The PDK used here is IHP SG13G2 with a modified .lib file: the timing, capacitance and power values were changed, while the .lef, .gds and wire RC files are unchanged. All results below are for the modified .lib, and differ from what the original PDK gives.

**config.mk**
```make
export PLATFORM = ihp-sg13g2
export DESIGN_NAME = mem_stage_ctrl
export DESIGN_NICKNAME = d
export VERILOG_FILES = /design/src/rtl/mem_stage_ctrl.sv
export SDC_FILE = /design/constraint.sdc
export NUM_CORES = 1
export LEC_CHECK = 0
export ABC_AREA = 1
export BUFFER_PORTS_ARGS = -buffer_cell sg13g2_buf_2
export CAP_MARGIN = 20
export CORE_ASPECT_RATIO = 0.5
export CORE_MARGIN = 30
export CORE_UTILIZATION = 53
export CTS_BUF_LIST = sg13g2_buf_16
export DETAILED_ROUTE_END_ITERATION = 6
export LIB_FILES = /design/modified/sg13g2_stdcell_typ_1p20V_25C.lib
export PLACE_DENSITY = 0.87
export SLEW_MARGIN = 40
export SYNTH_ARGS = -nofsm -noshare
export SYNTH_HDL_FRONTEND = slang
export SYNTH_SLANG_ARGS = --single-unit
```
**constraint.sdc**
```tcl
create_clock -name clk -period 7.6 [get_ports clk]
set_input_delay 0.76 -clock clk [delete_from_list [all_inputs] [get_ports clk]]
set_output_delay 0.76 -clock clk [all_outputs]
set_load 0.02 [all_outputs]
```
**src/rtl/mem_stage_ctrl.sv**
```systemverilog
`timescale 1ns/1ps
// MEM stage controller: runs one data-memory access per load/store, stalls the
// upstream pipeline while the access is outstanding, and owns the MEM/WB register.
module mem_stage_ctrl #(
  parameter int unsigned TIMEOUT = 255
) (
  input  logic        clk,
  input  logic        reset,
  input  logic        em_RegWrite,
  input  logic        em_MemRead,
  input  logic        em_MemWrite,
  input  logic [1:0]  em_MemtoReg,
  input  logic [31:0] em_ALUout,
  input  logic [31:0] em_PCjia4,
  input  logic [31:0] em_WriteData,
  input  logic [4:0]  em_WriteAddress,
  output logic        stall,
  output logic        dm_req,
  output logic        dm_we,
  output logic [31:0] dm_addr,
  output logic [31:0] dm_wdata,
  input  logic [31:0] dm_rdata,
  input  logic        dm_ack,
  output logic        wb_RegWrite,
  output logic [1:0]  wb_MemtoReg,
  output logic [4:0]  wb_WriteAddress,
  output logic [31:0] wb_ALUout,
  output logic [31:0] wb_ReadData,
  output logic [31:0] wb_PCjia4,
  output logic        bus_err,
  output logic        misalign_err
);

  typedef enum logic {IDLE = 1'b0, REQ = 1'b1} state_e;

  localparam logic [7:0] TIMEOUT_CNT = 8'(TIMEOUT);

  state_e      state_q, state_d;
  logic [7:0]  cnt_q, cnt_d;
  logic        dm_req_q, dm_req_d;
  logic        dm_we_q, dm_we_d;
  logic [31:0] dm_addr_q, dm_addr_d;
  logic [31:0] dm_wdata_q, dm_wdata_d;
  logic        wb_RegWrite_q, wb_RegWrite_d;
  logic [1:0]  wb_MemtoReg_q, wb_MemtoReg_d;
  logic [4:0]  wb_WriteAddress_q, wb_WriteAddress_d;
  logic [31:0] wb_ALUout_q, wb_ALUout_d;
  logic [31:0] wb_ReadData_q, wb_ReadData_d;
  logic [31:0] wb_PCjia4_q, wb_PCjia4_d;
  logic        bus_err_q, bus_err_d;
  logic        misalign_err_q, misalign_err_d;

  logic mem_op;
  logic addr_aligned;
  logic cnt_expired;
  logic start_access;
  logic req_wait;
  logic ack_done;
  logic timeout_done;
  logic misalign_hit;

  assign mem_op       = em_MemRead | em_MemWrite;
  assign addr_aligned = (em_ALUout[1:0] == 2'b00);
  assign cnt_expired  = (cnt_q == TIMEOUT_CNT);

  // State register; reset drops an in-flight request immediately.
  always_ff @(posedge clk or posedge reset) begin
    if (reset) begin
      state_q <= IDLE;
    end else begin
      state_q <= state_d;
    end
  end

  always_comb begin
    state_d = state_q;
    case (state_q)
      IDLE: begin
        if (mem_op && addr_aligned) begin
          state_d = REQ;
        end
      end
      REQ: begin
        if (dm_ack || cnt_expired) begin
          state_d = IDLE;
        end
      end
      default: state_d = IDLE;
    endcase
  end

  // Event decode; stall never looks at dm_rdata.
  always_comb begin
    start_access = 1'b0;
    req_wait     = 1'b0;
    ack_done     = 1'b0;
    timeout_done = 1'b0;
    misalign_hit = 1'b0;
    case (state_q)
      IDLE: begin
        if (mem_op) begin
          if (addr_aligned) begin
            start_access = 1'b1;
          end else begin
            misalign_hit = 1'b1;
          end
        end
      end
      REQ: begin
        if (dm_ack) begin
          ack_done = 1'b1;
        end else if (cnt_expired) begin
          timeout_done = 1'b1;
        end else begin
          req_wait = 1'b1;
        end
      end
      default: begin
        start_access = 1'b0;
      end
    endcase
  end

  assign stall = start_access | req_wait;

  always_comb begin
    cnt_d      = cnt_q;
    dm_req_d   = dm_req_q;
    dm_we_d    = dm_we_q;
    dm_addr_d  = dm_addr_q;
    dm_wdata_d = dm_wdata_q;
    if (start_access) begin
      cnt_d      = 8'd0;
      dm_req_d   = 1'b1;
      dm_we_d    = em_MemWrite;
      dm_addr_d  = {em_ALUout[31:2], 2'b00};
      dm_wdata_d = em_WriteData;
    end else if (req_wait) begin
      cnt_d = cnt_q + 8'd1;
    end else if (ack_done || timeout_done) begin
      cnt_d    = 8'd0;
      dm_req_d = 1'b0;
      dm_we_d  = 1'b0;
    end
  end

  // MEM/WB: bubbles while stalled; a failed access still advances but never writes back.
  always_comb begin
    wb_RegWrite_d     = wb_RegWrite_q;
    wb_MemtoReg_d     = wb_MemtoReg_q;
    wb_WriteAddress_d = wb_WriteAddress_q;
    wb_ALUout_d       = wb_ALUout_q;
    wb_ReadData_d     = wb_ReadData_q;
    wb_PCjia4_d       = wb_PCjia4_q;
    bus_err_d         = bus_err_q | timeout_done;
    misalign_err_d    = misalign_err_q | misalign_hit;
    if (stall) begin
      wb_RegWrite_d     = 1'b0;
      wb_MemtoReg_d     = 2'b00;
      wb_WriteAddress_d = 5'd0;
    end else begin
      wb_RegWrite_d     = em_RegWrite & ~(misalign_hit | timeout_done);
      wb_MemtoReg_d     = em_MemtoReg;
      wb_WriteAddress_d = em_WriteAddress;
      wb_ALUout_d       = em_ALUout;
      wb_PCjia4_d       = em_PCjia4;
      if (ack_done && !dm_we_q) begin
        wb_ReadData_d = dm_rdata;
      end
    end
  end

  always_ff @(posedge clk or posedge reset) begin
    if (reset) begin
      cnt_q             <= 8'd0;
      dm_req_q          <= 1'b0;
      dm_we_q           <= 1'b0;
      dm_addr_q         <= 32'd0;
      dm_wdata_q        <= 32'd0;
      wb_RegWrite_q     <= 1'b0;
      wb_MemtoReg_q     <= 2'b00;
      wb_WriteAddress_q <= 5'd0;
      wb_ALUout_q       <= 32'd0;
      wb_ReadData_q     <= 32'd0;
      wb_PCjia4_q       <= 32'd0;
      bus_err_q         <= 1'b0;
      misalign_err_q    <= 1'b0;
    end else begin
      cnt_q             <= cnt_d;
      dm_req_q          <= dm_req_d;
      dm_we_q           <= dm_we_d;
      dm_addr_q         <= dm_addr_d;
      dm_wdata_q        <= dm_wdata_d;
      wb_RegWrite_q     <= wb_RegWrite_d;
      wb_MemtoReg_q     <= wb_MemtoReg_d;
      wb_WriteAddress_q <= wb_WriteAddress_d;
      wb_ALUout_q       <= wb_ALUout_d;
      wb_ReadData_q     <= wb_ReadData_d;
      wb_PCjia4_q       <= wb_PCjia4_d;
      bus_err_q         <= bus_err_d;
      misalign_err_q    <= misalign_err_d;
    end
  end

  assign dm_req          = dm_req_q;
  assign dm_we           = dm_we_q;
  assign dm_addr         = dm_addr_q;
  assign dm_wdata        = dm_wdata_q;
  assign wb_RegWrite     = wb_RegWrite_q;
  assign wb_MemtoReg     = wb_MemtoReg_q;
  assign wb_WriteAddress = wb_WriteAddress_q;
  assign wb_ALUout       = wb_ALUout_q;
  assign wb_ReadData     = wb_ReadData_q;
  assign wb_PCjia4       = wb_PCjia4_q;
  assign bus_err         = bus_err_q;
  assign misalign_err    = misalign_err_q;

endmodule

```
**ihp-sg13g2_excerpts/config.mk**
```make
# From ihp-sg13g2/config.mk (excerpt)
# A value set with ?= is a default, which the design's own settings replace.
export DONT_USE_CELLS += \
sg13g2_lgcp_1 \
sg13g2_sighold \
sg13g2_slgcp_1 \
sg13g2_dfrbp_2
export IO_PLACER_V ?= Metal2
export IO_PLACER_H ?= Metal3
export MIN_ROUTING_LAYER    ?= Metal2
export MAX_ROUTING_LAYER    ?= Metal5
```
**ihp-sg13g2_excerpts/tech.lef**
```lef
# From ihp-sg13g2/lef/sg13g2_tech.lef (excerpt)
LAYER Metal1
  TYPE ROUTING ;
  DIRECTION HORIZONTAL ;
  PITCH 0.42 ;
  WIDTH 0.16 ;
END Metal1
LAYER Metal2
  TYPE ROUTING ;
  DIRECTION VERTICAL ;
  PITCH 0.48 ;
  WIDTH 0.20 ;
END Metal2
LAYER Metal3
  TYPE ROUTING ;
  DIRECTION HORIZONTAL ;
  PITCH 0.42 ;
  WIDTH 0.20 ;
END Metal3
LAYER Metal4
  TYPE ROUTING ;
  DIRECTION VERTICAL ;
  PITCH 0.48 ;
  WIDTH 0.20 ;
END Metal4
LAYER Metal5
  TYPE ROUTING ;
  DIRECTION HORIZONTAL ;
  PITCH 0.42 ;
  WIDTH 0.20 ;
END Metal5
# From ihp-sg13g2/lef/sg13g2_stdcell.lef (excerpt)
SITE CoreSite
  CLASS CORE ;
  SIZE 0.48 BY 3.78 ;
END CoreSite
```
**ihp-sg13g2_excerpts/setRC.tcl**
```tcl
# From ihp-sg13g2/setRC.tcl (excerpt)
# kohm/um and pF/um, for estimates until the routed wires are extracted.
set_layer_rc -layer Metal2 -resistance 2.53519E-03 -capacitance 1.69121E-04
set_layer_rc -layer Metal3 -resistance 1.54329E-03 -capacitance 1.82832E-04
set_layer_rc -layer Metal4 -resistance 6.31424E-04 -capacitance 1.66454E-04
set_layer_rc -layer Metal5 -resistance 6.84051E-04 -capacitance 8.57431E-05
set_wire_rc -signal -resistance 2.07259E-03 -capacitance 1.73072E-04
set_wire_rc -clock -resistance 2.48603E-03 -capacitance 1.44812E-04
```
**ihp-sg13g2_excerpts/modified/cells.lib**
```liberty
/* modified .lib: these are not the original PDK's values */
/* Excerpt of the modified library that the flow read. Cells: for some kinds of gate, the type with
   the most instances after synthesis (run 1). It also covers part of the worst setup path after
   layout (run 1). Some of that path's arcs have their delay table, with only the index points near
   the path's slews and loads. Further tables are examples, with their first few index points only.
   Other cells, attributes and tables are omitted. */
/* /design/modified/sg13g2_stdcell_typ_1p20V_25C.lib (modified) */
library (sg13g2_stdcell_typ_1p20V_25C) {
  delay_model : table_lookup;
  capacitive_load_unit (1,pf);
  leakage_power_unit : "1pW";
  time_unit : "1ns";
  voltage_unit : "1V";
  input_threshold_pct_fall : 50;
  input_threshold_pct_rise : 50;
  nom_voltage : 1.2;
  output_threshold_pct_fall : 50;
  output_threshold_pct_rise : 50;
  slew_lower_threshold_pct_fall : 20;
  slew_lower_threshold_pct_rise : 20;
  slew_upper_threshold_pct_fall : 80;
  slew_upper_threshold_pct_rise : 80;
  power_lut_template (POWER_7x7ds1) {
    variable_1 : input_transition_time;
    variable_2 : total_output_net_capacitance;
  }
  lu_table_template (TIMING_DELAY_7x7ds1) {
    variable_1 : input_net_transition;
    variable_2 : total_output_net_capacitance;
  }
  power_lut_template (passive_POWER_7x1ds1) {
    variable_1 : input_transition_time;
  }
  cell (sg13g2_a21oi_1) {
    area : 9.072;
    cell_leakage_power : 78.9891;
    pin (Y) {
      direction : "output";
      function : "!((A1*A2)+B1)";
      timing () {
        related_pin : "A1";
        timing_sense : negative_unate;
        timing_type : combinational;
        cell_rise (TIMING_DELAY_7x7ds1) {
          index_1 ("0.0186, 0.0966, 0.174");
          index_2 ("0.001, 0.0234");
          values ( \
            "0.0600451, 0.22874", \
            "0.0929892, 0.270287", \
            "0.111023, 0.305219" \
          );
        }
      }
    }
    pin (A1) {
      direction : "input";
      capacitance : 0.0030742;
    }
    pin (A2) {
      direction : "input";
      capacitance : 0.00311048;
    }
    pin (B1) {
      direction : "input";
      capacitance : 0.00293586;
    }
  }
  cell (sg13g2_buf_2) {
    area : 9.072;
    pin (X) {
      direction : "output";
      function : "A";
      timing () {
        related_pin : "A";
        timing_sense : positive_unate;
        timing_type : combinational;
        cell_fall (TIMING_DELAY_7x7ds1) {
          index_1 ("0.0186, 0.0966, 0.174, 0.3294");
          index_2 ("0.001, 0.0468, 0.078");
          values ( \
            "0.0586058, 0.117665, 0.151398", \
            "0.0934356, 0.153743, 0.187557", \
            "0.116335, 0.178471, 0.212432", \
            "0.148641, 0.215344, 0.24925" \
          );
        }
      }
    }
    pin (A) {
      direction : "input";
      capacitance : 0.00191206;
    }
  }
  cell (sg13g2_buf_8) {
    area : 23.5872;
    cell_leakage_power : 713.471;
    pin (X) {
      direction : "output";
      function : "A";
    }
    pin (A) {
      direction : "input";
      capacitance : 0.00625302;
    }
  }
  cell (sg13g2_dfrbpq_1) {
    area : 48.9888;
    cell_leakage_power : 459.464;
    pin (Q) {
      direction : "output";
      function : "IQ";
      timing () {
        related_pin : "CLK";
        timing_sense : non_unate;
        timing_type : rising_edge;
        cell_rise (TIMING_DELAY_7x7ds1) {
          index_1 ("0.0186, 0.0966");
          index_2 ("0.001, 0.0234, 0.039, 0.0648");
          values ( \
            "0.225089, 0.319041, 0.381416, 0.484908", \
            "0.279192, 0.373971, 0.436513, 0.53949" \
          );
        }
      }
    }
    pin (CLK) {
      direction : "input";
      capacitance : 0.00240962;
      internal_power () {
        rise_power (passive_POWER_7x1ds1) {
          index_1 ("0.0186, 0.0966");
          values ( \
            "0.0115991, 0.0111935" \
          );
        }
      }
    }
    pin (D) {
      direction : "input";
      capacitance : 0.00123507;
    }
    pin (RESET_B) {
      direction : "input";
      capacitance : 0.00442539;
    }
    ff (IQ,IQN) {
      clear : "RESET_B'";
      clocked_on : "CLK";
      next_state : "D";
    }
  }
  cell (sg13g2_inv_1) {
    area : 5.4432;
    cell_leakage_power : 50.4026;
    pin (Y) {
      direction : "output";
      function : "!(A)";
      timing () {
        related_pin : "A";
        timing_sense : negative_unate;
        timing_type : combinational;
        cell_rise (TIMING_DELAY_7x7ds1) {
          index_1 ("0.0186, 0.0966, 0.174");
          index_2 ("0.001, 0.0234");
          values ( \
            "0.0304358, 0.125647", \
            "0.0589534, 0.188521", \
            "0.0731998, 0.238324" \
          );
        }
      }
    }
    pin (A) {
      direction : "input";
      capacitance : 0.0028101;
    }
  }
  cell (sg13g2_mux2_1) {
    area : 18.144;
    cell_leakage_power : 224.168;
    pin (X) {
      direction : "output";
      function : "(!S*A0)+(S*A1)";
      timing () {
        related_pin : "A0";
        timing_sense : positive_unate;
        timing_type : combinational;
        cell_rise (TIMING_DELAY_7x7ds1) {
          index_1 ("0.0186, 0.0966, 0.174");
          index_2 ("0.001, 0.0234, 0.039");
          values ( \
            "0.0777625, 0.147273, 0.190965", \
            "0.112718, 0.182556, 0.226343", \
            "0.136505, 0.207222, 0.25115" \
          );
        }
      }
      internal_power () {
        related_pin : "S";
        rise_power (POWER_7x7ds1) {
          index_1 ("0.0186, 0.0966");
          index_2 ("0.001, 0.0234");
          values ( \
            "0.00889523, 0.00926822", \
            "0.00880572, 0.0091598" \
          );
        }
      }
    }
    pin (A0) {
      direction : "input";
      capacitance : 0.00233566;
    }
    pin (A1) {
      direction : "input";
      capacitance : 0.00242307;
    }
    pin (S) {
      direction : "input";
      capacitance : 0.00424226;
    }
  }
  cell (sg13g2_nand2_1) {
    area : 7.2576;
    cell_leakage_power : 77.1833;
    pin (Y) {
      direction : "output";
      function : "!(A*B)";
      internal_power () {
        related_pin : "B";
        rise_power (POWER_7x7ds1) {
          index_1 ("0.0186, 0.0966, 0.174");
          index_2 ("0.001, 0.0234, 0.039");
          values ( \
            "0.00195651, 0.00210449, 0.00207974", \
            "0.0018035, 0.00196796, 0.00197317", \
            "0.00192019, 0.0019061, 0.00194332" \
          );
        }
      }
    }
    pin (A) {
      direction : "input";
      capacitance : 0.00236646;
    }
    pin (B) {
      direction : "input";
      capacitance : 0.00244206;
    }
  }
  cell (sg13g2_nand2_2) {
    area : 10.8864;
    pin (Y) {
      direction : "output";
      function : "!(A*B)";
      timing () {
        related_pin : "B";
        timing_sense : negative_unate;
        timing_type : combinational;
        cell_fall (TIMING_DELAY_7x7ds1) {
          index_1 ("0.174, 0.3294, 0.6408, 1.263");
          index_2 ("0.001, 0.0468, 0.078");
          values ( \
            "0.104675, 0.29852, 0.402495", \
            "0.129408, 0.375181, 0.491637", \
            "0.161541, 0.49503, 0.63801", \
            "0.209028, 0.673097, 0.859301" \
          );
        }
      }
    }
    pin (A) {
      direction : "input";
      capacitance : 0.00458513;
    }
    pin (B) {
      direction : "input";
      capacitance : 0.00468477;
    }
  }
  cell (sg13g2_nor2_1) {
    area : 7.2576;
    pin (Y) {
      direction : "output";
      function : "!(A+B)";
      timing () {
        related_pin : "A";
        timing_sense : negative_unate;
        timing_type : combinational;
        cell_rise (TIMING_DELAY_7x7ds1) {
          index_1 ("0.0966, 0.174");
          index_2 ("0.001, 0.0234");
          values ( \
            "0.114162, 0.35503", \
            "0.136534, 0.402281" \
          );
        }
      }
    }
    pin (A) {
      direction : "input";
      capacitance : 0.0031319;
    }
    pin (B) {
      direction : "input";
      capacitance : 0.00300663;
    }
  }
  cell (sg13g2_nor2_2) {
    area : 10.8864;
    cell_leakage_power : 165.861;
    pin (Y) {
      direction : "output";
      function : "!(A+B)";
    }
    pin (A) {
      direction : "input";
      capacitance : 0.00597742;
    }
    pin (B) {
      direction : "input";
      capacitance : 0.00577245;
    }
  }
  cell (sg13g2_o21ai_1) {
    area : 9.072;
    cell_leakage_power : 75.984;
    pin (Y) {
      direction : "output";
      function : "!((A1+A2)*B1)";
      timing () {
        related_pin : "A1";
        timing_sense : negative_unate;
        timing_type : combinational;
        cell_rise (TIMING_DELAY_7x7ds1) {
          index_1 ("0.0186, 0.0966");
          index_2 ("0.001, 0.0234, 0.039");
          values ( \
            "0.100262, 0.33544, 0.496476", \
            "0.143022, 0.384048, 0.545508" \
          );
        }
      }
    }
    pin (A1) {
      direction : "input";
      capacitance : 0.00293325;
    }
    pin (A2) {
      direction : "input";
      capacitance : 0.00290632;
    }
    pin (B1) {
      direction : "input";
      capacitance : 0.00279238;
    }
  }
  cell (sg13g2_tielo) {
    area : 7.2576;
    cell_leakage_power : 60.7404;
    pin (L_LO) {
      direction : "output";
      function : "0";
    }
  }
  cell (sg13g2_xnor2_1) {
    area : 14.5152;
    cell_leakage_power : 138.285;
    pin (Y) {
      direction : "output";
      function : "!(A^B)";
      timing () {
        related_pin : "A";
        timing_sense : non_unate;
        timing_type : combinational;
        cell_rise (TIMING_DELAY_7x7ds1) {
          index_1 ("0.0186, 0.0966, 0.174");
          index_2 ("0.001, 0.0234, 0.039");
          values ( \
            "0.0641874, 0.21997, 0.326089", \
            "0.0966866, 0.257928, 0.364477", \
            "0.116876, 0.290713, 0.398183" \
          );
        }
      }
    }
    pin (A) {
      direction : "input";
      capacitance : 0.00579044;
    }
    pin (B) {
      direction : "input";
      capacitance : 0.00524096;
    }
  }
}
```
The following results are with the modified .lib, not the original.
## Word level (Yosys, flattened, before mapping)

Cells that the tools add are included.

| storage, ports and cells | value |
|---|---|
| flip-flop bits (word level) | 179 |
| latch bits | 0 |
| memory bits (writable) | 0 |
| ROM bits | 0 |
| output and inout bits | 173 |
| memories kept | 0 |

| cells by class | value |
|---|---|
| add/subtract/negate cells | 1 |
| multipliers | 0 |
| div/mod/pow operators | 0 |
| $lt $le $gt $ge | 0 |
| eq/ne operators | 2 |
| shift-type cells | 0 |
| muxes and demuxes | 27 |
| bitwise gates (word level) | 9 |
| reductions and logical operators | 10 |

Operators with widths:

| operator | count |
|---|---|
| $mux 8 | 3 |
| $mux 1 | 21 |
| $add 8x1->8 const B | 1 |
| $eq 8x8->1 const B | 1 |
| $mux 5 | 1 |
| $or 1x1->1 | 5 |
| $reduce_and 2->1 | 2 |
| $not 1->1 | 3 |
| $reduce_bool 3->1 | 1 |
| $logic_and 1x1->1 | 2 |
| $logic_not 2->1 | 1 |
| $logic_or 1x1->1 | 2 |
| $mux 2 | 1 |
| $ne 2x2->1 const B | 1 |
| $pmux 1 s2 | 1 |
| $reduce_bool 2->1 | 1 |
| $and 1x1->1 | 1 |
| $logic_not 1->1 | 1 |

## Depth between registers and ports, before layout

Gate-level depths: netlist (run 1).

| logic depth | value |
|---|---|
| depth after elaboration | 8 |
| mapped depth | 10 |
| mapped depth without buffers | 8 |

## Worst setup path after synthesis (run 1)

Ideal clock, no wire load.

| path | value |
|---|---|
| path kind | input port to output port |
| start point | input port dm_ack |
| end point | output port stall |
| data arrival time | 1,375 ps |
| data required time | 6,840 ps |
| path slack | 5,465 ps |
| stages on the path | 4 |
| buffers on the path | 1 |
| cell sequence | nor2b_2 nand2_2 nand2_2 buf_4 |

| on the way | value |
|---|---|
| longest elaborated chain between the ends | 3 |

Ends and longest elaborated chain:

| item | RTL line | RTL |
|---|---|---|
| start, declared | 23 | `input logic dm_ack,` |
| $mux 1 | 110 | `if (dm_ack) begin` |
| $mux 1 | 99 | `case (state_q)` |
| $or 1x1->1 | 124 | `assign stall = start_access \| req_wait;` |
| end, declared | 17 | `output logic stall,` |

Every way passes these cells.

## Worst setup path after layout (run 1)

| path | value |
|---|---|
| start point | register cnt_q[4] |
| end point | output port stall |

| on the way | value |
|---|---|
| longest elaborated chain between the ends | 5 |

Ends and longest elaborated chain:

| item | RTL line | RTL |
|---|---|---|
| start, declared | 39 | `logic [7:0] cnt_q, cnt_d;` |
| start signal, assigned | 189 | `cnt_q <= cnt_d;` |
| $eq 8x8->1 | 64 | `assign cnt_expired = (cnt_q == TIMEOUT_CNT);` |
| $mux 1 | 112 | `end else if (cnt_expired) begin` |
| $mux 1 | 110 |  |
| $mux 1 | 99 |  |
| $or 1x1->1 | 124 |  |

Every way passes these cells.

## Cells and area after synthesis (run 1), for the excerpt's cell types

Instances and area:

| cell type | count | area (um2) |
|---|---|---|
| nand2_1 | 180 | 1,306.4 |
| dfrbpq_1 | 179 | 8,769.0 |
| mux2_1 | 94 | 1,705.5 |
| nand2_2 | 44 | 479.0 |
| buf_8 | 14 | 330.2 |
| inv_1 | 14 | 76.2 |
| o21ai_1 | 5 | 45.4 |
| buf_2 | 4 | 36.3 |
| xnor2_1 | 3 | 43.5 |
| nor2_2 | 2 | 21.8 |
| a21oi_1 | 2 | 18.1 |
| nor2_1 | 2 | 14.5 |
| tielo | 1 | 7.3 |
| types not in the excerpt (11) | 30 | 288.5 |
| total | 574 | 13,141.7 |

## Slew, load and delay along the final worst setup path (run 1)

Extracted parasitics: loads include the wires, and delays are computed at the effective capacitance, not at the whole load.

| start of the path | value |
|---|---|
| path kind | flip-flop to output port |
| launch clock arrival | 0.2387 ns |

Arc by arc:

| cell type | pins | edge in and out | wire delay to the input (ns) | input transition (ns) | fanout | output load (pF) | cell delay (ns) | arrival at the output (ns) |
|---|---|---|---|---|---|---|---|---|
| dfrbpq_1 | CLK->Q | rise->rise | 0.0000 | 0.0192 | 6 | 0.0334 | 0.3592 | 0.5979 |
| nand2_1 | A->Y | rise->fall | 0.0004 | 0.2027 | 1 | 0.0096 | 0.1827 | 0.7811 |
| nor2_1 | A->Y | fall->rise | 0.0002 | 0.1393 | 2 | 0.0231 | 0.3772 | 1.1584 |
| nand2_2 | B->Y | rise->fall | 0.0008 | 0.3605 | 1 | 0.0181 | 0.2274 | 1.3866 |
| nand2_2 | A->Y | fall->rise | 0.0005 | 0.1592 | 7 | 0.0401 | 0.2073 | 1.5944 |
| nand2_2 | A->Y | rise->fall | 0.0003 | 0.1780 | 2 | 0.0092 | 0.1290 | 1.7238 |
| buf_1 | A->X | fall->fall | 0.0001 | 0.0939 | 8 | 0.0481 | 0.1874 | 1.9113 |
| buf_1 | A->X | fall->fall | 0.0011 | 0.1474 | 8 | 0.0406 | 0.1867 | 2.0991 |
| buf_2 | A->X | fall->fall | 0.0006 | 0.1260 | 1 | 0.0232 | 0.1315 | 2.2312 |

| at the end point | value |
|---|---|
| data arrival time | 2.2316 ns |
| data required time | 6.8400 ns |
| path slack | 4.6084 ns |

The following results are with the modified .lib, not the original.
==> flow_summary.json, run 1 <==
{
  "row_count": 29,
  "grt_pass1_vias": 5961,
  "grt_pass1_wl_um": 51900,
  "ys.flop_type": "dfrbpq_1",
  "avgSynthCellArea_um2": 22.9,
  "setup_tns_ps": 0,
  "cts_buffer_depth": 3,
  "antenna_found_initial": 0,
  "period_minus_slack_ps": 2990,
  "dr.pass1.iters": 5,
  "cts_tree": "done",
  "max_freq_ghz": 0.334,
  "n_antenna_cell": 0,
  "post_drt_wl_per_cell_um": 37.7,
  "cts_num_sinks": 179,
  "seq_area_frac_synth_pct": 66.7,
  "die-height_um": 171,
  "clockRootBuffer": "buf_16",
  "whs_path_depth": 1,
  "die_x_um": 283,
  "cts_setup_buffers": 0,
  "worstMarginPinSlew_ps": 424,
  "drv_fanout": 1,
  "track_usage_pct": 9.73,
  "yosysMostFrequentCell": "nand2_1",
  "holdBufCountCts": 0,
  "wl_metal4_um": 2510,
  "path_max_fanout": 8,
  "regToRegEndpoint": "wb_ALUout[16]",
  "required_ps": 6840,
  "min_delay_worst_endpoint": "wb_ReadData[25]",
  "rr_startpoint": "cnt_q[4]",
  "grt_max_degree": 17,
  "crit_top_cell": "nand2_2",
  "path_class": "reg2out",
  "wl_um": 37000,
  "failed_checks": "fanout limit",
  "final-setup-viol-count": 0,
  "clock_latency_ps": 240,
  "clk_pin_slew_ps": 20,
  "worst-r2r-cell-count": 12,
  "drc_errors": 0,
  "ys_warn_count": 1,
  "yosysTopAreaCell": "dfrbpq_1",
  "cts-buffers-inserted": 49,
  "synth.distinct_cells": 24,
  "fin_ws_ps": 4610,
  "hold_start": "wb_ReadData[25]",
  "crit_arrival_ps": 2230,
  "outcome": "finished with violations",
  "netlist.area_leader.share_pct": 66.7,
  "startpoint_type": "flop",
  "vias": 5928,
  "power_density_nw_per_um2": 178,
  "ys_ff_latch": 179,
  "place_congestion": 0.546,
  "syn2layout_area_growth_pct": 38.9,
  "route.metal3.wl_um": 10900,
  "portBuffers": 311,
  "core_area_um2": 24400,
  "yosys-top-cells-count": "nand2_1, dfrbpq_1, mux2_1",
  "dp_slack_ps": 4920,
  "io_pins": 314,
  "drt_iter0_drc": 461,
  "postSynthCellCount": 574,
  "cp_cell_sequence": "nand2_1 > nor2_1 > nand2_2 > nand2_2 > nand2_2 > buf_1 > buf_1 > buf_2",
  "dieArea_um2": 48400,
  "fin_crit_sh_pct": 39.4,
  "hold_viol_final": 0,
  "wl_metal2_um": 23600,
  "maxCapViolations": 0,
  "slew_viol_final": 0,
  "htreeDepth": 5,
  "grt_overflow": 0,
  "slowest_stage": "nor2_1",
  "hp-class": "reg2reg",
  "tap_cells": 0,
  "initial_core_util_pct": 53.9,
  "r2r_setup_slack_ps": 4850,
  "syn_area_um2": 13100,
  "slew_headroom_pct": 83.1,
  "ctsResizeCount": 0,
  "critPathMaxStageDelay_ps": 380,
  "leakagePower_uw": 0.578,
  "ys_top_cells_by_area": "dfrbpq_1, mux2_1, nand2_1",
  "max-vdd-ir-drop_uv": 3020,
  "vias_per_cell": 6.05,
  "cp-end-kind": "output port",
  "finClkSkew_ps": 5.87,
  "drive_above_1_share_pct": 41.6,
  "rsz0062_at_grt": "false",
  "dp.final_hpwl_um": 27900,
  "antenna_left": 0,
  "final_nets": 1110
}
[critical path: cells and delay by family (launching register included)]
| family | cells | cell delay [ps] |
|---|---|---|
| DFF | 1 | 360 |
| buffers and inverters | 3 | 510 |
| and+or+nand+nor | 5 | 1130 |
[state kept, by name, summed over array words and instances (netlist names)]
signal,count
wb_WriteAddress,5
state_q,1
cnt_q,8
wb_MemtoReg,2
dm_addr,30
dm_req,1
dm_wdata,32
wb_ReadData,32
wb_ALUout,32
wb_RegWrite,1
misalign_err,1
dm_we,1
wb_PCjia4,32
bus_err,1
[power by group]
part	total [uW]	internal, uW	switching (uW)
clock network	1140	835	305
registers	1650	1590	60.3
logic	461	193	268
total	3250	2610	633
[layout make-up]
type	instances	area [um^2]
fillers	897	6110
flip-flops and latches	179	8770
multi-input cells	348	3800
inverters	15	94.3
repair buffers	374	3280
clock buffers	49	2220
tie cells	2	14.5
clock inverters	13	70.8
[metrics by stage]
stage	instances	cell area [um^2]	total power, uW	util [%]	hold slack [ps]
finish	980	18300	3250	74.9	401
global route	980	18300	3340	74.9	418
CTS	980	18300	3260	74.9	408
detailed placement	918	16000	2110	65.5	396
global placement	918	16000	2090	65.5	396
floorplan	575	13100	1910	-	420
[worst max-delay path by stage]
stage	from	to	slack, ps	cells after the start
2_1_floorplan	reset	bus_err	2350	1
3_3_place_gp	em_ALUout[0]	stall	4950	7
3_5_place_dp	em_MemRead	stall	4920	8
4_1_cts	cnt_q[4]	stall	4660	8
5_1_grt	cnt_q[4]	stall	4530	8
6_report	cnt_q[4]	stall	4610	8
[metal layers]
layer | vias to the layer above | share of wire [%] | global-route usage, %
Metal1 | 2793 | - | -
Metal2 | 2854 | 64 | 30.6
Metal3 | 277 | 29 | 10.2
Metal4 | 4 | 6.8 | 0.807
Metal5 | - | 0.043 | 0
[logic make-up after synthesis]
kind of cell / share of synthesized area (%)
multiplexers: 13.0
AO/OA/AOI/OAI: 0.580
flip-flops: 66.7
AND/OR/NAND/NOR: 14.8
other: 0.0552
buffers and inverters: 4.28
XOR/XNOR: 0.552
[cell usage in the layout (no fill, tap or decap), drive strengths merged, types with 2 or more instances in the layout]
cell    Yosys  routed
xnor2       3       3
nand2b      3       3
mux2       94      94
nand2     224     224
a21oi       2       2
buf        31     423
o21ai       5       5
dfrbpq    179     179
tielo       1       2
inv        15      28
nand3       6       6
xor2        2       2
nor2        4       4
Power figures use the tool's default switching activity.
==> run 2: changes to the inputs <==
Settings changed: CORE_UTILIZATION 53 to 49, PLACE_DENSITY 0.87 to 0.81.
Clock period 7.6 ns to 2.85 ns, I/O delays scaled along.
The following results are with the modified .lib, not the original.
==> flow_summary.json, run 2 (synthesized netlist as in run 1, its figures left out) <==
{
  "dp.final_hpwl_um": 28500,
  "required_ps": 2570,
  "cp-end-kind": "output port",
  "wl_um": 35000,
  "grt_overflow": 0,
  "dr.pass1.iters": 4,
  "core_area_um2": 26200,
  "antenna_found_initial": 0,
  "worst-r2r-cell-count": 11,
  "fin_crit_sh_pct": 84.9,
  "dpl_cell_area_um2": 16000,
  "post_drt_wl_per_cell_um": 35.7,
  "drc_errors": 0,
  "setup_tns_ps": 0,
  "period_minus_slack_ps": 2420,
  "clk_pin_slew_ps": 20,
  "final_nets": 1112,
  "crit_arrival_ps": 2130,
  "die-height_um": 176,
  "max-vdd-ir-drop_uv": 7280,
  "whs_path_depth": 3,
  "path_class": "reg2out",
  "wl_metal4_um": 993,
  "cts_num_sinks": 179,
  "failed_checks": "fanout limit",
  "most-common-layout-cells": "buf_2, nand2_1, dfrbpq_1, mux2_1, buf_1",
  "fin_ws_ps": 431,
  "htreeDepth": 5,
  "finClkSkew_ps": 4.11,
  "die_x_um": 292,
  "cp_cell_sequence": "nand2_2 > nor2_2 > nand2_2 > nand2_2 > nand2_2 > buf_1 > buf_1 > buf_1 > buf_2",
  "hold_viol_final": 0,
  "slew_viol_final": 0,
  "worstMarginPinSlew_ps": 325,
  "multi_input_area_um2": 3800,
  "cts_setup_buffers": 0,
  "hp-class": "in2reg",
  "n_antenna_cell": 0,
  "startpoint_type": "flop",
  "final-setup-viol-count": 0,
  "drive_above_1_share_pct": 41.8,
  "path_max_fanout": 7,
  "critPathMaxStageDelay_ps": 330,
  "syn2layout_area_growth_pct": 39.0,
  "clock_latency_ps": 240,
  "cts-buffers-inserted": 49,
  "ctsResizeCount": 0,
  "portBuffers": 311,
  "crit_top_cell": "nand2_2",
  "cts_buffer_depth": 3,
  "use_metal3_pct": 9.47,
  "total_power_uw": 8630,
  "antenna_left": 0,
  "slew_headroom_pct": 87.0,
  "holdBufCountCts": 0,
  "grt_pass1_wl_um": 49400,
  "metal2_usage_pct": 27.0,
  "clockRootBuffer": "buf_16",
  "fin_cells": 982,
  "dpl.cell_count": 920,
  "tap_cells": 0,
  "grtUsagemetal4_pct": 0.218,
  "maxCapViolations": 0,
  "route.metal3.wl_um": 10400,
  "dieArea_um2": 51300,
  "leakagePower_uw": 0.683,
  "dp_slack_ps": 632,
  "finish.instance_area_um2": 18300,
  "grt_max_degree": 17,
  "power_density_nw_per_um2": 473,
  "top_usage_layer": "Metal2",
  "vias": 5619,
  "slowest_stage": "dfrbpq_1",
  "num-fill-cells": 1126,
  "io_pins": 314,
  "drt_iter0_drc": 366,
  "wl_metal2_um": 23600,
  "initial_core_util_pct": 50.1,
  "register_area_um2": 8770,
  "drv_fanout": 1,
  "rsz0062_at_grt": "false",
  "max_freq_ghz": 0.413,
  "place_congestion": 0.536,
  "layout_commonest_cell": "buf_2",
  "grt_pass1_vias": 5856,
  "outcome": "finished with violations",
  "row_count": 30,
  "cts_tree": "done",
  "track_usage_pct": 8.67,
  "vias_per_cell": 5.72
}
[run 2: changes by cell type in the layout (fill, tap and decap cells not counted), sizes merged]
cell,delta
buf,+2
[run 2: through the flow]
| step | hold WS (ps) | util [%] |
|---|---|---|
| after global placement | 395 | 60.9 |
| after global routing | 218 | 69.6 |
| after detailed placement | 397 | 60.9 |
| after CTS | 217 | 69.6 |
| final | 230 | 69.6 |
| after floorplan | 403 | - |
[run 2: worst paths after layout]
check / slack [ps] / to / startpoint
max in group asynchronous: 1530 / wb_ReadData[29] / reset
min: 230 / wb_WriteAddress[3] / em_WriteAddress[3]
min reg2reg: 400 / dm_wdata[30] / dm_wdata[30]
min in group asynchronous: 450 / dm_wdata[6] / reset
max reg2reg: 570 / wb_PCjia4[6] / cnt_q[0]
max: 430 / stall / cnt_q[0]
[run 2: per-layer routing]
| metal | up-vias | part of all wire [%] |
|---|---|---|
| Metal4 | 0 | 2.8 |
| Metal5 | - | 0 |
| Metal3 | 107 | 30 |
| Metal2 | 2721 | 67 |
| Metal1 | 2791 | - |
[run 2: final cells by class]
| class | count | share of cell area (%) |
|---|---|---|
| clock inverter | 13 | 0.387 |
| timing repair buffer | 376 | 18.0 |
| inverter | 15 | 0.526 |
| clock buffer | 49 | 12.2 |
| tie | 2 | 0.0794 |
| sequential | 179 | 48.0 |
| multi-input combinational | 348 | 20.8 |
[run 2: power by group]
group	switching (uW)	internal, uW
combinational	707	516
sequential	153	4230
clock	802	2230
total	1660	6970
[run 2: critical path: cells and delay by family (launching register included)]
kind	cells	cell delay, ps
DFF	1	330
and+or+nand+nor	5	1000
buffers and inverters	4	560
==> run 3: changes to the inputs <==
Settings changed: CORE_UTILIZATION 49 to 45, PLACE_DENSITY 0.81 to 0.79.
Clock period 2.85 ns to 2 ns, I/O delays scaled along.
The following results are with the modified .lib, not the original.
==> flow_summary.json, run 3 (synthesized netlist as in run 1, its figures left out) <==
{
  "cp_cell_sequence": "nand2_1 > nor2_1 > nand2_2 > nand2_2 > nand2_2 > buf_1 > buf_1 > buf_1 > buf_2",
  "power_density_nw_per_um2": 667,
  "vias": 5600,
  "clk_pin_slew_ps": 20,
  "startpoint_type": "flop",
  "r2r_setup_slack_ps": 170,
  "clockRootBuffer": "buf_16",
  "cts_num_sinks": 179,
  "dieArea_um2": 54600,
  "wl_um": 34800,
  "cts_buffer_depth": 3,
  "dr.pass1.iters": 4,
  "period_minus_slack_ps": 1840,
  "die-height_um": 181,
  "die_x_um": 302,
  "cts_tree": "done",
  "critPathBufInv": 4,
  "grt_pass1_wl_um": 49300,
  "io_pins": 314,
  "clock_latency_ps": 240,
  "finClkSkew_ps": 5.12,
  "outcome": "finished with violations",
  "final_nets": 1127,
  "dp.final_hpwl_um": 28700,
  "max_freq_ghz": 0.544,
  "drc_errors": 0,
  "hold_viol_final": 0,
  "place_congestion": 0.527,
  "tap_cells": 0,
  "path_max_fanout": 6,
  "grt_pass1_vias": 5749,
  "grt_overflow": 0,
  "hp-class": "in2reg",
  "cp-end-kind": "output port",
  "slew_headroom_pct": 89.0,
  "path_class": "reg2out",
  "fin_cells": 997,
  "slew_viol_final": 0,
  "layout_commonest_cell": "buf_2",
  "ctsResizeCount": 0,
  "final-setup-viol-count": 0,
  "core_area_um2": 28200,
  "crit_family": "simple AND/OR/NAND/NOR gates",
  "fin_crit_sh_pct": 91.9,
  "min_delay_worst_endpoint": "wb_WriteAddress[1]",
  "track_usage_pct": 8.12,
  "wl_metal4_um": 798,
  "antenna_found_initial": 0,
  "antenna_left": 0,
  "num-fill-cells": 1232,
  "clock_power_share_pct": 35.0,
  "worstMarginPinSlew_ps": 276,
  "rr_startpoint": "cnt_q[4]",
  "post_drt_wl_per_cell_um": 34.9,
  "power_frac_comb_pct": 14.2,
  "setup_tns_ps": 0,
  "n_antenna_cell": 0,
  "most-common-layout-cells": "buf_2, nand2_1, dfrbpq_1, mux2_1, buf_1",
  "maxCapViolations": 0,
  "max-vdd-ir-drop_uv": 10700,
  "cts-buffers-inserted": 49,
  "swShare_pct": 19.0,
  "row_count": 31,
  "critPathMaxStageDelay_ps": 330,
  "regToRegEndpoint": "wb_PCjia4[5]",
  "hold_start": "em_WriteAddress[1]",
  "htreeDepth": 5,
  "required_ps": 1800,
  "dpl.cell_count": 929,
  "failed_checks": "fanout limit",
  "whs_path_depth": 3,
  "portBuffers": 311,
  "dr.max_layer_used": "Metal4",
  "drv_fanout": 1,
  "grt_max_degree": 17,
  "vias_per_cell": 5.62,
  "seqPwrFrac_pct": 50.9,
  "internal-power_uw": 9940,
  "crit_arrival_ps": 1640,
  "wl_metal2_um": 24100,
  "rsz0062_at_grt": "false",
  "route.metal3.wl_um": 9940,
  "leakagePower_uw": 0.818,
  "worst-r2r-cell-count": 11,
  "p_sw_uw": 2320,
  "slowest_stage": "dfrbpq_1",
  "syn2layout_area_growth_pct": 39.9,
  "initial_core_util_pct": 46.5,
  "drt_iter0_drc": 301,
  "drive_above_1_share_pct": 41.5
}
run 3: cell types whose count changed in the layout (fill, tap and decap cells not counted), sizes merged:
cell / change
buf: +15
run 3: power by group through the flow:
stage	Sequential [uW]	Combinational [uW]	Clock (uW)
floorplan	6650	543	0
global placement	6240	1730	0
detailed placement	6260	1760	0
CTS	6250	1770	4320
global route	6300	1870	4460
finish	6240	1740	4290
run 3: layout make-up:
cell class              instances  area, um^2  area share, %
inverters                      15        99.8          0.543
clock buffers                  49        2220           12.1
repair buffers                391        3410           18.5
flip-flops and latches        179        8770           47.7
multi-input cells             348        3800           20.7
clock inverters                13        70.8          0.385
tie cells                       2        14.5         0.0789
run 3: timing repair:
action                     in CTS  in global routing
setup buffers                   0                  6
setup endpoints to repair       0                  4
hold endpoints to repair        0                  0
hold buffers                    0                  0
run 3: tightest hold or removal path: stages:
cell and delay [ps]:
buf_2 60, nand2_2 40, inv_1 40
run 3: routing by layer:
layer / track usage [%] / up-vias
Metal1: - / 2823
Metal2: 25.7 / 2672
Metal3: 8.45 / 105
Metal4: 0.0852 / 0
Metal5: 0 / -
run 3: per-stage QoR:
step | instance area [um^2] | power (uW) | util [%] | hold slack [ps] | setup slack [ps]
2_1_floorplan | 13200 | 7190 | - | 318 | 398
3_3_place_gp | 16100 | 7970 | 56.9 | 388 | 307
3_5_place_dp | 16100 | 8020 | 56.9 | 391 | 202
4_1_cts | 18300 | 12300 | 65.0 | 129 | 131
5_1_grt | 18400 | 12600 | 65.1 | 132 | 16.8
6_report | 18400 | 12300 | 65.1 | 143 | 163
run 3: worst max path at each step:
stage	from	endpoint	slack, ps	cells past startpoint
after floorplan	reset	bus_err	400	1
after global placement	cnt_q[4]	wb_PCjia4[15]	310	10
after detailed placement	state_q	wb_PCjia4[25]	200	8
after CTS	cnt_q[4]	stall	130	8
after global routing	cnt_q[4]	wb_ALUout[17]	20	11
final	cnt_q[4]	stall	160	9
